==> config.mk <==
export PLATFORM = asap7
export DESIGN_NAME = jtcps_dtack
export DESIGN_NICKNAME = d
export VERILOG_FILES = /design/src/rtl/jtcps_dtack.sv
export SDC_FILE = /design/constraint.sdc
export NUM_CORES = 1
export LEC_CHECK = 0
export ABC_CLOCK_PERIOD_IN_PS = 300
export BUFFER_PORTS_ARGS = -buffer_cell BUFx4_ASAP7_75t_R
export CORE_MARGIN = 1.5
export CORE_UTILIZATION = 55
export CORNER = BC
export CTS_CLUSTER_DIAMETER = 10
export DETAILED_ROUTE_END_ITERATION = 10
export PLACE_DENSITY = 0.85
export REMOVE_ABC_BUFFERS = 1
export SKIP_CTS_REPAIR_TIMING = 1
export SYNTH_ARGS = -nofsm -noshare
export SYNTH_HDL_FRONTEND = slang
export SYNTH_SLANG_ARGS = --single-unit
==> constraint.sdc <==
# times in ps, capacitances in fF
create_clock -name clk -period 300 [get_ports clk]
set_clock_uncertainty 5 [all_clocks]
set_input_delay 15 -clock clk [delete_from_list [all_inputs] [get_ports clk]]
set_output_delay 15 -clock clk [all_outputs]
set_load 1 [all_outputs]
==> src/rtl/jtcps_dtack.sv <==
// jtcps_dtack -- DTACKn generator for a 68000-class CPU on SDRAM-backed CPS boards.
//
// Each of the CH chip-select channels has a minimum wait, counted in cen ticks,
// and its own SDRAM ready line. When a channel's wait has elapsed but its data
// is not ready yet, the extra clk ticks are added to a frame-scoped delay
// counter (fail_cnt). While fail_cnt is non-zero, later bus cycles on channels
// with a non-zero wait can acknowledge one cen tick early. Each early
// acknowledge pays back one tick of the accumulated delay.
//
// Optional build macro: JTCPS_DTACK_RECOVER_EN
//   defined   -> the early-acknowledge recovery path is built
//   undefined -> no recovery; fail_cnt only counts up and is cleared by frame
//
// Ports:
//   rst        async reset, active-high
//   clk        system clock
//   cen        CPU phi1 clock enable (advances the wait counter)
//   ASn        CPU address strobe, active-low
//   cs[CH]     registered chip selects, valid from the 2nd clk after ASn falls
//   ok[CH]     per-channel SDRAM data ready
//   frame      one-clk pulse at frame start
//   DTACKn     data acknowledge to the CPU (registered)
//   busy       some selected channel is not ready (based on registered ok)
//   fail_cnt   accumulated delay in clk ticks
//   last_fail  fail_cnt captured at the last frame pulse
//   ovf        sticky flag: fail_cnt saturated during the current frame

module jtcps_dtack #(
  parameter int                 CH   = 4,
  parameter int                 WW   = 3,
  parameter int                 FW   = 16,
  parameter logic [CH*WW-1:0]   WAIT = 12'h092
) (
  input  logic          rst,
  input  logic          clk,
  input  logic          cen,
  input  logic          ASn,
  input  logic [CH-1:0] cs,
  input  logic [CH-1:0] ok,
  input  logic          frame,
  output logic          DTACKn,
  output logic          busy,
  output logic [FW-1:0] fail_cnt,
  output logic [FW-1:0] last_fail,
  output logic          ovf
);

  localparam logic [WW-1:0] CMAX = '1;
  localparam logic [FW-1:0] FMAX = '1;

  logic [CH-1:0] ok_r;
  logic          last_ASn;
  logic [WW-1:0] cnt;
  logic [WW-1:0] w;
  logic          edge_clk, active, met, inc, recover;

  // The first clk with ASn low is spent on the edge. cs is not valid yet.
  assign edge_clk = ~ASn & last_ASn;
  assign active   = ~ASn & ~last_ASn;

  // Descending scan, so the lowest set chip select decides the wait
  always_comb begin
    w = '0;
    for (int i = CH-1; i >= 0; i--)
      if (cs[i]) w = WAIT[i*WW +: WW];
  end

  assign busy = |(cs & ~ok_r);
  assign met  = cnt >= w;
  assign inc  = active && (|cs) && DTACKn && met && busy;

`ifdef JTCPS_DTACK_RECOVER_EN
  // Acknowledge one cen tick early to pay back accumulated lateness. DTACKn
  // then stays low until ASn rises, so this fires at most once per bus cycle.
  assign recover = active && (|cs) && DTACKn && !busy && !met &&
                   (fail_cnt != '0) && (w != '0) && (cnt == w - 1'b1);
`else
  assign recover = 1'b0;
`endif

  always_ff @(posedge clk or posedge rst) begin
    if (rst) begin
      ok_r     <= '0;
      last_ASn <= 1'b1;
    end else begin
      ok_r     <= ok;
      last_ASn <= ASn;
    end
  end

  // Wait counter: counts cen ticks inside a bus cycle and saturates
  always_ff @(posedge clk or posedge rst) begin
    if (rst)                      cnt <= '0;
    else if (ASn || edge_clk)     cnt <= '0;
    else if (cen && cnt != CMAX)  cnt <= cnt + 1'b1;
  end

  always_ff @(posedge clk or posedge rst) begin
    if (rst)                           DTACKn <= 1'b1;
    else if (ASn || edge_clk)          DTACKn <= 1'b1;
    else if (cs == '0)                 DTACKn <= 1'b0;  // unmapped access, acknowledge at once
    else if (DTACKn && ((!busy && met) || recover))
                                       DTACKn <= 1'b0;
  end

  // Delay statistics. The frame pulse wins over a same-clk update.
  always_ff @(posedge clk or posedge rst) begin
    if (rst) begin
      fail_cnt  <= '0;
      last_fail <= '0;
      ovf       <= 1'b0;
    end else if (frame) begin
      last_fail <= fail_cnt;
      fail_cnt  <= '0;
      ovf       <= 1'b0;
    end else if (inc) begin
      if (fail_cnt != FMAX) fail_cnt <= fail_cnt + 1'b1;
      // Flag as soon as the counter reaches its ceiling
      if (fail_cnt == FMAX || fail_cnt == FMAX - 1'b1) ovf <= 1'b1;
    end else if (recover) begin
      fail_cnt <= fail_cnt - 1'b1;
    end
  end

endmodule

==> asap7_excerpts/config.mk <==
# From asap7/config.mk (excerpt)
# A value set with ?= is a default, which the design's own settings replace.
export DONT_USE_CELLS          = *x1p*_ASAP7* *xp*_ASAP7*
export DONT_USE_CELLS          += SDF* ICG*
export IO_PLACER_H             ?= M4
export IO_PLACER_V             ?= M5
export MIN_ROUTING_LAYER       ?= M2
export MIN_CLK_ROUTING_LAYER   ?= M4
export MAX_ROUTING_LAYER       ?= M7
==> asap7_excerpts/tech.lef <==
# From asap7/lef/asap7_tech_1x_201209.lef (excerpt)
LAYER M1
  TYPE ROUTING ;
  DIRECTION VERTICAL ;
  PITCH 0.036 ;
  WIDTH 0.018 ;
END M1
LAYER M2
  TYPE ROUTING ;
  DIRECTION HORIZONTAL ;
  WIDTH 0.018 ;
  PITCH 0.045 0.036 ;
END M2
LAYER M3
  TYPE ROUTING ;
  DIRECTION VERTICAL ;
  PITCH 0.036 ;
  WIDTH 0.018 ;
END M3
LAYER M4
  TYPE ROUTING ;
  DIRECTION HORIZONTAL ;
  PITCH 0.048 ;
  WIDTH 0.024 ;
END M4
LAYER M5
  TYPE ROUTING ;
  DIRECTION VERTICAL ;
  PITCH 0.048 ;
  WIDTH 0.024 ;
END M5
LAYER M6
  TYPE ROUTING ;
  DIRECTION HORIZONTAL ;
  PITCH 0.064 ;
  WIDTH 0.032 ;
END M6
LAYER M7
  TYPE ROUTING ;
  DIRECTION VERTICAL ;
  PITCH 0.064 ;
  WIDTH 0.032 ;
  TYPE ROUTING ;
  DIRECTION VERTICAL ;
END M7
# From asap7/lef/asap7sc7p5t_28_R_1x_220121a.lef (excerpt)
SITE asap7sc7p5t
  CLASS CORE ;
  SIZE 0.054 BY 0.270 ;
END asap7sc7p5t
==> asap7_excerpts/setRC.tcl <==
# From asap7/setRC.tcl (excerpt)
# Resistance in kohm and capacitance in fF, per um of wire. Final timing uses extracted values instead.
set_layer_rc -layer M2 -resistance 4.62311E-02 -capacitance 1.84542E-01
set_layer_rc -layer M3 -resistance 3.63251E-02 -capacitance 1.53955E-01
set_layer_rc -layer M4 -resistance 2.03083E-02 -capacitance 1.89434E-01
set_layer_rc -layer M5 -resistance 1.93005E-02 -capacitance 1.71593E-01
set_layer_rc -layer M6 -resistance 1.18619E-02 -capacitance 1.76146E-01
set_layer_rc -layer M7 -resistance 1.25311E-02 -capacitance 1.47030E-01
set_wire_rc -signal -resistance 3.23151E-02 -capacitance 1.73323E-01
set_wire_rc -clock -resistance 5.13971E-02 -capacitance 1.44549E-01
==> asap7_excerpts/cells.lib <==
/* Excerpt of the cell library that the flow read, with its values unchanged. It holds, for a
   selection of cell families, the type with the most instances after synthesis. Some cells of the
   worst setup path after layout are included. Some of that path's arcs have their delay table, with
   only the index points near the path's slews and loads. The other tables are samples, cut to their
   first index points. Units and nominal conditions, the same in each file, are given once. Other
   cells, attributes and tables are omitted. */
/* asap7/lib/NLDM/asap7sc7p5t_INVBUF_RVT_FF_nldm_220122.lib.gz */
library (asap7sc7p5t_INVBUF_RVT_FF_nldm_211120) {
  delay_model : table_lookup;
  capacitive_load_unit (1,ff);
  leakage_power_unit : "1pW";
  time_unit : "1ps";
  voltage_unit : "1V";
  input_threshold_pct_fall : 50;
  input_threshold_pct_rise : 50;
  nom_temperature : 0;
  nom_voltage : 0.77;
  output_threshold_pct_fall : 50;
  output_threshold_pct_rise : 50;
  slew_lower_threshold_pct_fall : 10;
  slew_lower_threshold_pct_rise : 10;
  slew_upper_threshold_pct_fall : 90;
  slew_upper_threshold_pct_rise : 90;
  operating_conditions (PVT_0P77V_0C) {
    process : 1;
    temperature : 0;
    voltage : 0.77;
  }
  cell (INVx1_ASAP7_75t_R) {
    area : 0.04374;
    leakage_power () {
      value : 32.6162;
    }
    pin (Y) {
      direction : output;
      function : "!A";
    }
    pin (A) {
      direction : input;
      capacitance : 0.683716;
    }
  }
}
/* asap7/lib/NLDM/asap7sc7p5t_OA_RVT_FF_nldm_211120.lib.gz */
library (asap7sc7p5t_OA_RVT_FF_nldm_211120) {
  power_lut_template (power_template_7x7_x1) {
    variable_1 : input_transition_time;
    variable_2 : total_output_net_capacitance;
  }
  cell (OA21x2_ASAP7_75t_R) {
    area : 0.10206;
    leakage_power () {
      value : 118.393;
    }
    pin (Y) {
      direction : output;
      function : "(A1 * B) + (A2 * B)";
      internal_power () {
        related_pin : "B";
        when : "(!A1 * A2)";
        rise_power (power_template_7x7_x1) {
          index_1 ("5, 10");
          index_2 ("1.44, 2.88");
          values ( \
            "0.2211, 0.231332", \
            "0.215092, 0.224645" \
          );
        }
      }
    }
    pin (A1) {
      direction : input;
      capacitance : 0.618357;
    }
    pin (A2) {
      direction : input;
      capacitance : 0.64849;
    }
    pin (B) {
      direction : input;
      capacitance : 0.636321;
    }
  }
}
/* asap7/lib/NLDM/asap7sc7p5t_SIMPLE_RVT_FF_nldm_211120.lib.gz */
library (asap7sc7p5t_SIMPLE_RVT_FF_nldm_250407) {
  lu_table_template (delay_template_7x7) {
    variable_1 : input_net_transition;
    variable_2 : total_output_net_capacitance;
  }
  cell (AND3x2_ASAP7_75t_R) {
    area : 0.10206;
    pin (Y) {
      direction : output;
      function : "(A * B * C)";
      timing () {
        related_pin : "B";
        timing_sense : positive_unate;
        timing_type : combinational;
        cell_rise (delay_template_7x7) {
          index_1 ("5, 10");
          index_2 ("1.44, 2.88");
          values ( \
            "20.4906, 23.4198", \
            "21.4611, 24.3906" \
          );
        }
      }
    }
    pin (A) {
      direction : input;
      capacitance : 0.654126;
    }
    pin (B) {
      direction : input;
      capacitance : 0.612335;
    }
    pin (C) {
      direction : input;
      capacitance : 0.645518;
    }
  }
  cell (NAND2x1_ASAP7_75t_R) {
    area : 0.08748;
    cell_leakage_power : 73.0228;
    leakage_power () {
      value : 73.0228;
    }
    pin (Y) {
      direction : output;
      function : "(!A) + (!B)";
    }
    pin (A) {
      direction : input;
      capacitance : 1.07898;
    }
    pin (B) {
      direction : input;
      capacitance : 1.08055;
    }
  }
  cell (NAND3x2_ASAP7_75t_R) {
    area : 0.2916;
    pin (Y) {
      direction : output;
      function : "(!A) + (!B) + (!C)";
      timing () {
        related_pin : "C";
        timing_sense : negative_unate;
        timing_type : combinational;
        cell_rise (delay_template_7x7) {
          index_1 ("20, 40, 80");
          index_2 ("5.76, 11.52, 23.04");
          values ( \
            "22.2731, 30.2018, 45.773", \
            "28.9988, 37.2159, 52.8142", \
            "39.2086, 49.7299, 66.9229" \
          );
        }
      }
    }
    pin (A) {
      direction : input;
      capacitance : 2.8911;
    }
    pin (B) {
      direction : input;
      capacitance : 2.82094;
    }
    pin (C) {
      direction : input;
      capacitance : 2.6173;
    }
  }
  cell (OR4x2_ASAP7_75t_R) {
    area : 0.11664;
    pin (Y) {
      direction : output;
      function : "(A) + (B) + (C) + (D)";
      timing () {
        related_pin : "A";
        timing_sense : positive_unate;
        timing_type : combinational;
        cell_fall (delay_template_7x7) {
          index_1 ("20, 40, 80");
          index_2 ("5.76, 11.52");
          values ( \
            "40.0703, 48.6542", \
            "45.665, 54.2559", \
            "54.6352, 63.3856" \
          );
        }
      }
    }
    pin (A) {
      direction : input;
      capacitance : 0.656953;
    }
    pin (B) {
      direction : input;
      capacitance : 0.61397;
    }
    pin (C) {
      direction : input;
      capacitance : 0.611683;
    }
    pin (D) {
      direction : input;
      capacitance : 0.629715;
    }
  }
  cell (OR5x1_ASAP7_75t_R) {
    area : 0.11664;
    pin (Y) {
      direction : output;
      function : "(A) + (B) + (C) + (D) + (E)";
      timing () {
        related_pin : "E";
        timing_sense : positive_unate;
        timing_type : combinational;
        cell_rise (delay_template_7x7) {
          index_1 ("10, 20, 40");
          index_2 ("0.72, 1.44");
          values ( \
            "16.1585, 18.5101", \
            "19.248, 21.5725", \
            "23.8881, 26.2391" \
          );
        }
      }
    }
    pin (A) {
      direction : input;
      capacitance : 0.56734;
    }
    pin (B) {
      direction : input;
      capacitance : 0.522478;
    }
    pin (C) {
      direction : input;
      capacitance : 0.520474;
    }
    pin (D) {
      direction : input;
      capacitance : 0.52088;
    }
    pin (E) {
      direction : input;
      capacitance : 0.561649;
    }
  }
}
/* asap7/lib/NLDM/asap7sc7p5t_SEQ_RVT_FF_nldm_220123.lib */
library (asap7sc7p5t_SEQ_RVT_FF_nldm_220123) {
  lu_table_template (delay_template_7x7) {
    variable_1 : input_net_transition;
    variable_2 : total_output_net_capacitance;
  }
  power_lut_template (passive_power_template_7x1) {
    variable_1 : input_transition_time;
  }
  cell (DFFASRHQNx1_ASAP7_75t_R) {
    area : 0.37908;
    leakage_power () {
      value : 190.671;
    }
    pin (QN) {
      direction : output;
      function : "IQN";
      timing () {
        related_pin : "CLK";
        timing_sense : non_unate;
        timing_type : rising_edge;
        cell_fall (delay_template_7x7) {
          index_1 ("20, 40");
          index_2 ("1.44, 2.88, 5.76, 11.52");
          values ( \
            "44.7739, 51.0991, 60.73, 76.2625", \
            "48.9207, 55.2367, 64.8754, 80.4174" \
          );
        }
      }
    }
    pin (CLK) {
      direction : input;
      capacitance : 0.503152;
      internal_power () {
        when : "(!D * !RESETN * !SETN * !QN)";
        rise_power (passive_power_template_7x1) {
          index_1 ("5, 10, 20");
          values ( \
            "0.3345, 0.32966, 0.324972" \
          );
        }
      }
    }
    pin (D) {
      direction : input;
      capacitance : 0.623429;
    }
    pin (RESETN) {
      direction : input;
      capacitance : 0.802909;
    }
    pin (SETN) {
      direction : input;
      capacitance : 1.16446;
    }
    ff (IQN,IQNN) {
      clear : "!SETN";
      clocked_on : "CLK";
      next_state : "!D";
      preset : "!RESETN";
    }
  }
}
[After elaboration in Yosys (flattened, before gate mapping)]
Cells that the tools add are included.
Word-level totals
  register bits: 42
  latch bits: 0
  RAM bits: 0
  ROM bits: 0
  input port bits: 13
  output and inout bits: 35
  logic and storage cells: 54
  memories: 0
Operators by class
  add/subtract/negate cells: 2
  multipliers: 0
  divide/modulo/power cells: 0
  $lt $le $gt $ge: 1
  equality and inequality tests: 4
  shift-type cells: 0
  mux-type cells: 14
  bitwise logic cells: 6
  reduce and logical (&&, ||, !) cells: 20
Operator list (count)
  16-bit two-way mux: 3
  16-bit == test, second input constant: 2
  16-bit by 1-bit adder with 16-bit output, second input constant: 1
  16-bit != test, second input constant: 1
  3-bit two-way mux: 4
  2-bit nonzero test: 4
  4-bit OR reduction: 2
  1-bit logical AND: 7
  1-bit two-way mux: 6
  4-bit AND: 1
  4-bit zero test: 1
  4-bit inverter: 1
  2-bit AND reduction: 2
  3-bit by 1-bit adder with 3-bit output, second input constant: 1
  3-bit greater-or-equal comparator: 1
  3-bit != test, second input constant: 1
  3-bit nonzero test: 1
  1-bit AND: 2
  1-bit logical OR: 2
  2-bit two-way mux: 1
  1-bit inverter: 2
  1-bit zero test: 1

[Longest topological paths before layout]
  word-level depth: 9
  mapped depth: 6
  mapped depth without buffers: 5

[Least setup slack after synthesis]
OpenSTA, ideal clock, no wires.
  path kind: register -> register
  from: reg fail_cnt[1]
  to: reg fail_cnt[6]
  library setup time: 14.8 ps
  data arrival time: 202.8 ps
  data required time: 280.2 ps
  path slack: 77.4 ps
  cell stages (with the launch flop): 6
  path buffers: 0
  period minus slack after synthesis: 222.6 ps
  path through: DFFASRHQNx1 OR4x2 OR4x2 NAND3x2 OR5x1 AND3x2
On the way
  cells in the longest elaborated chain, start to end: 4
  elaborated cells between the ends (all ways): 7
  classes of those cells: add/sub: 1; eq/ne: 1; mux: 3; reduce/logical: 2
RTL lines
  start: declaration: RTL line 43  | output logic [FW-1:0] fail_cnt,
  start signal: assignment: RTL line 117  | if (fail_cnt != FMAX) fail_cnt <= fail_cnt + 1'b1;
  start signal: assignment: RTL line 121  | fail_cnt <= fail_cnt - 1'b1;
  16-bit by 1-bit adder with 16-bit output: RTL line 117
  16-bit two-way mux: RTL line 117
  16-bit two-way mux: RTL line 116  | end else if (inc) begin
  16-bit two-way mux: RTL line 112  | end else if (frame) begin
Parallel ways exist; a longest one is shown, timed or not. The select of a mux whose other input is x is not followed.
A chain may end at the register's enable or synchronous reset.

[Worst setup path after layout]
  from: reg fail_cnt[0]
  to: reg fail_cnt[6]
Same word-level chain as after synthesis.

[The excerpt's cells in the synthesized netlist]
Cells by type
  INVx1: count 43, area 1.881 sq um
  DFFASRHQNx1: count 42, area 15.921 sq um
  OA21x2: count 23, area 2.347 sq um
  NAND2x1: count 19, area 1.662 sq um
  OR4x2: count 3, area 0.350 sq um
  OR5x1: count 2, area 0.233 sq um
  AND3x2: count 2, area 0.204 sq um
  NAND3x2: count 1, area 0.292 sq um
  types not in the excerpt (23): count 76, area 7.859 sq um
  all cells: count 211, area 30.749 sq um

[Cell delays on the worst setup path of the routed design]
With extracted wires. A load is pins plus wire; the timer also models wire resistance, so a delay can differ from the table's value at that load.
Start of the path
  path kind: register -> register
  launch clock arrival: 39.5 ps
Arc by arc
  DFFASRHQNx1: timing arc CLK -> QN, edges rise -> fall, input wire delay 0.0 ps, slew at the input 28.9 ps, load 5.49 fF, cell delay 61.5 ps, output arrival 101.0 ps
  OR4x2: timing arc A -> Y, edges fall -> fall, input wire delay 0.3 ps, slew at the input 40.6 ps, load 6.17 fF, cell delay 46.2 ps, output arrival 147.5 ps
  OR4x2: timing arc A -> Y, edges fall -> fall, input wire delay 0.2 ps, slew at the input 25.2 ps, load 7.29 fF, cell delay 43.5 ps, output arrival 191.2 ps
  NAND3x2: timing arc C -> Y, edges fall -> rise, input wire delay 0.5 ps, slew at the input 28.2 ps, load 6.82 fF, cell delay 26.3 ps, output arrival 218.0 ps
  OR5x1: timing arc E -> Y, edges rise -> rise, input wire delay 0.4 ps, slew at the input 39.2 ps, load 0.70 fF, cell delay 23.6 ps, output arrival 242.1 ps
  AND3x2: timing arc B -> Y, edges rise -> rise, input wire delay 0.1 ps, slew at the input 8.5 ps, load 0.66 fF, cell delay 19.6 ps, output arrival 261.7 ps
At the end point
  data arrival time: 261.8 ps
  data required time: 321.4 ps
  path slack: 59.6 ps

==> flow_summary.json <==
{
  "status": "completed",
  "rsz0062_at_grt": "false",
  "path_clk_slew_ps": 29,
  "route.m4.wl_um": 64,
  "nFillCells": 271,
  "fin_setup_tns_ps": 0,
  "io_buffers": 47,
  "grt_pass1_wl_um": 910,
  "end_kind": "register",
  "setup_viol": 0,
  "synthCells": 211,
  "drcViolationCount": 0,
  "antenna_left": 0,
  "drt-m2-wl_um": 213,
  "grt_use_total_pct": 6.29,
  "fin_crit_sh_pct": 80.1,
  "h-tree-depth": 2,
  "dr.max_layer_used": "M5",
  "grt_pass1_vias": 2037,
  "grt_max_degree": 44,
  "grt-ovfl-total": 0,
  "synth.yosys.seq_area_share_pct": 51.8,
  "dr.pass1.iters": 2,
  "wl_m3_um": 286,
  "viasPerCell": 5.92,
  "synth-async-reset-ratio_pct": 100,
  "die_w_um": 10.5,
  "dp_hpwl_um": 428,
  "cts_root_buf": "BUFx2",
  "ys_ff_latch": 42,
  "relSlewSlack_pct": 57.5,
  "power_per_cell_area_nw_per_um2": 8630,
  "core_um2": 54.3,
  "num_rows": 27,
  "finalHoldViolCount": 0,
  "diodes": 0,
  "final.min_clock_period_ps": 240,
  "pin_count": 48,
  "startpoint_type": "register",
  "drive_above_1_share_pct": 37.9,
  "ys_warn_count": 1,
  "arrival_ps": 262,
  "via_count": 2196,
  "die-area_um2": 110,
  "hold_ws_ps": 1.33,
  "holdCritPathClass": "input port to asynchronous set/reset pin",
  "final_nets": 329,
  "wl_um": 575,
  "place_congestion": 0.516,
  "cts.sink_count": 42,
  "first_iter_violations": 37,
  "synth_ff_type": "DFFASRHQNx1",
  "cts_tree": "done",
  "cts-buffers-inserted": 5,
  "wire_per_inst_um": 1.55,
  "ir_drop_uv": 2100,
  "syn_area_per_cell_um2": 0.146,
  "crit_type": "register to register",
  "syn_to_final_growth_pct": 31.7,
  "clock_latency_ps": 40,
  "synthDistinctLibCells": 31,
  "syn_area_um2": 30.7,
  "clock_path_buffers": 2,
  "timing.fmax_mhz": 4160,
  "die_h_um": 10.5,
  "initial_utilization_pct": 56.6,
  "drv_cap": 0,
  "p_leak_nw": 19.5,
  "worst_pin_slew_ps": 136,
  "crit_fanout": 9,
  "drv_slew": 0,
  "critPathRequiredTime_ps": 321
}
==> metal layers <==
metal	up-vias	global-route usage, %
M1	857	-
M2	1210	12.8
M3	108	12.9
M4	21	3.65
M5	0	1.32
M6	0	0
M7	-	0
==> through the flow <==
step | total power, W | setup WS [ps] | instances | util, % | area (um2)
after CTS | 0.000346 | 60.8 | 355 | 72.4 | 39.3
after global routing | 0.000360 | 54.6 | 371 | 74.5 | 40.5
after detailed placement | 0.000209 | 66.3 | 347 | 70.7 | 38.4
after floorplan | 0.000184 | 77.4 | 245 | - | 32.0
final | 0.000349 | 59.6 | 371 | 74.5 | 40.5
after global placement | 0.000209 | 69.7 | 347 | 70.7 | 38.4
==> registers in the layout, summed over array words and instances (netlist names) <==
register,flops
cnt,3
last_fail,16
ok_r,4
last_ASn,1
ovf,1
DTACKn,1
fail_cnt,16
==> cell usage after synthesis (2+ instances only) <==
cell	count	area, um2
INVx1	43	1.88
DFFASRHQNx1	42	15.9
OA21x2	23	2.35
NAND2x1	19	1.66
OR3x1	8	0.700
AND2x2	7	0.612
AO21x1	7	0.612
OR4x1	7	0.714
BUFx2	6	0.437
OA211x2	6	0.700
AOI21x1	5	0.583
NOR2x1	5	0.437
AND3x1	4	0.350
OAI21x1	4	0.467
NOR3x1	3	0.481
OR4x2	3	0.350
AND3x2	2	0.204
AO22x1	2	0.262
OR2x2	2	0.175
OR5x1	2	0.233
==> power breakdown <==
| group | internal (W) | leakage (nW) | switching, W |
|---|---|---|---|
| Combinational | 0.0000305 | 14.2 | 0.0000310 |
| Sequential | 0.000146 | 4.53 | 0.00000247 |
| Clock | 0.0000697 | 0.723 | 0.0000700 |
| Total | 0.000246 | 19.5 | 0.000103 |
==> logic make-up after synthesis <==
family | count (synthesis) | synth area share (%)
AOI/OAI and AO/OA | 49 | 17.5
DFF | 42 | 51.8
buffers and inverters | 50 | 8.01
xor gates and xnor gates | 1 | 0.569
other | 1 | 0.142
and+or+nand+nor | 68 | 22.0
==> layout by cell type, fill, tap and decap left out <==
| cell type | netlist | layout |
|---|---|---|
| AND3x2 | 2 | 2 |
| TIEHIx1 | 1 | 42 |
| AND5x1 | 1 | 1 |
| AND2x2 | 7 | 7 |
| BUFx4 | 0 | 47 |
| AO31x2 | 1 | 1 |
| NOR3x1 | 3 | 3 |
| BUFx2 | 6 | 21 |
| OA211x2 | 6 | 6 |
| OR4x1 | 7 | 7 |
| AOI21x1 | 5 | 5 |
| INVx3 | 0 | 1 |
| AND4x1 | 1 | 1 |
| OR2x2 | 2 | 2 |
| OR2x4 | 1 | 1 |
| DFFASRHQNx1 | 42 | 42 |
| OA21x2 | 23 | 23 |
| AO22x1 | 2 | 2 |
| OR3x1 | 8 | 8 |
| OR5x1 | 2 | 2 |
| NOR2x1 | 5 | 5 |
| AND3x1 | 4 | 4 |
| NAND3x2 | 1 | 1 |
| AO21x1 | 7 | 7 |
| INVx1 | 43 | 43 |
| OR4x2 | 3 | 3 |
| NAND2x1 | 19 | 19 |
| BUFx12 | 0 | 2 |
| OAI21x1 | 4 | 4 |
| BUFx3 | 0 | 1 |
| AOI211x1 | 1 | 1 |
| AND4x2 | 1 | 1 |
| OR3x2 | 1 | 1 |
| XNOR2x1 | 1 | 1 |
==> cell type report <==
class	instances	area, um2	area share (%)
flip-flops and latches	42	15.9	39.3
multi-input cells	118	12.3	30.4
repair buffers	64	6.05	14.9
inverters	43	1.88	4.65
tie cells	42	1.84	4.54
well taps	54	1.57	3.89
clock buffers	7	0.831	2.05
clock inverters	1	0.0729	0.180
==> path summary, 6_finish.rpt <==
path	from	end	slack, ps	depth (start not counted)
max in group asynchronous	rst	last_fail[10]	214	3
setup / recovery	fail_cnt[0]	fail_cnt[6]	60	5
min in group clk	frame	fail_cnt[13]	4	2
hold / removal	rst	ok_r[2]	1	2
hold reg to reg	ovf	ovf	35	1
setup reg to reg	fail_cnt[0]	fail_cnt[6]	60	5
==> worst max-delay path: stages (launching register included) <==
cell	delay [ps]
DFFASRHQNx1	62
OR4x2	46
OR4x2	44
NAND3x2	26
OR5x1	24
AND3x2	20
No activity file was read; power rests on OpenSTA's default activity.
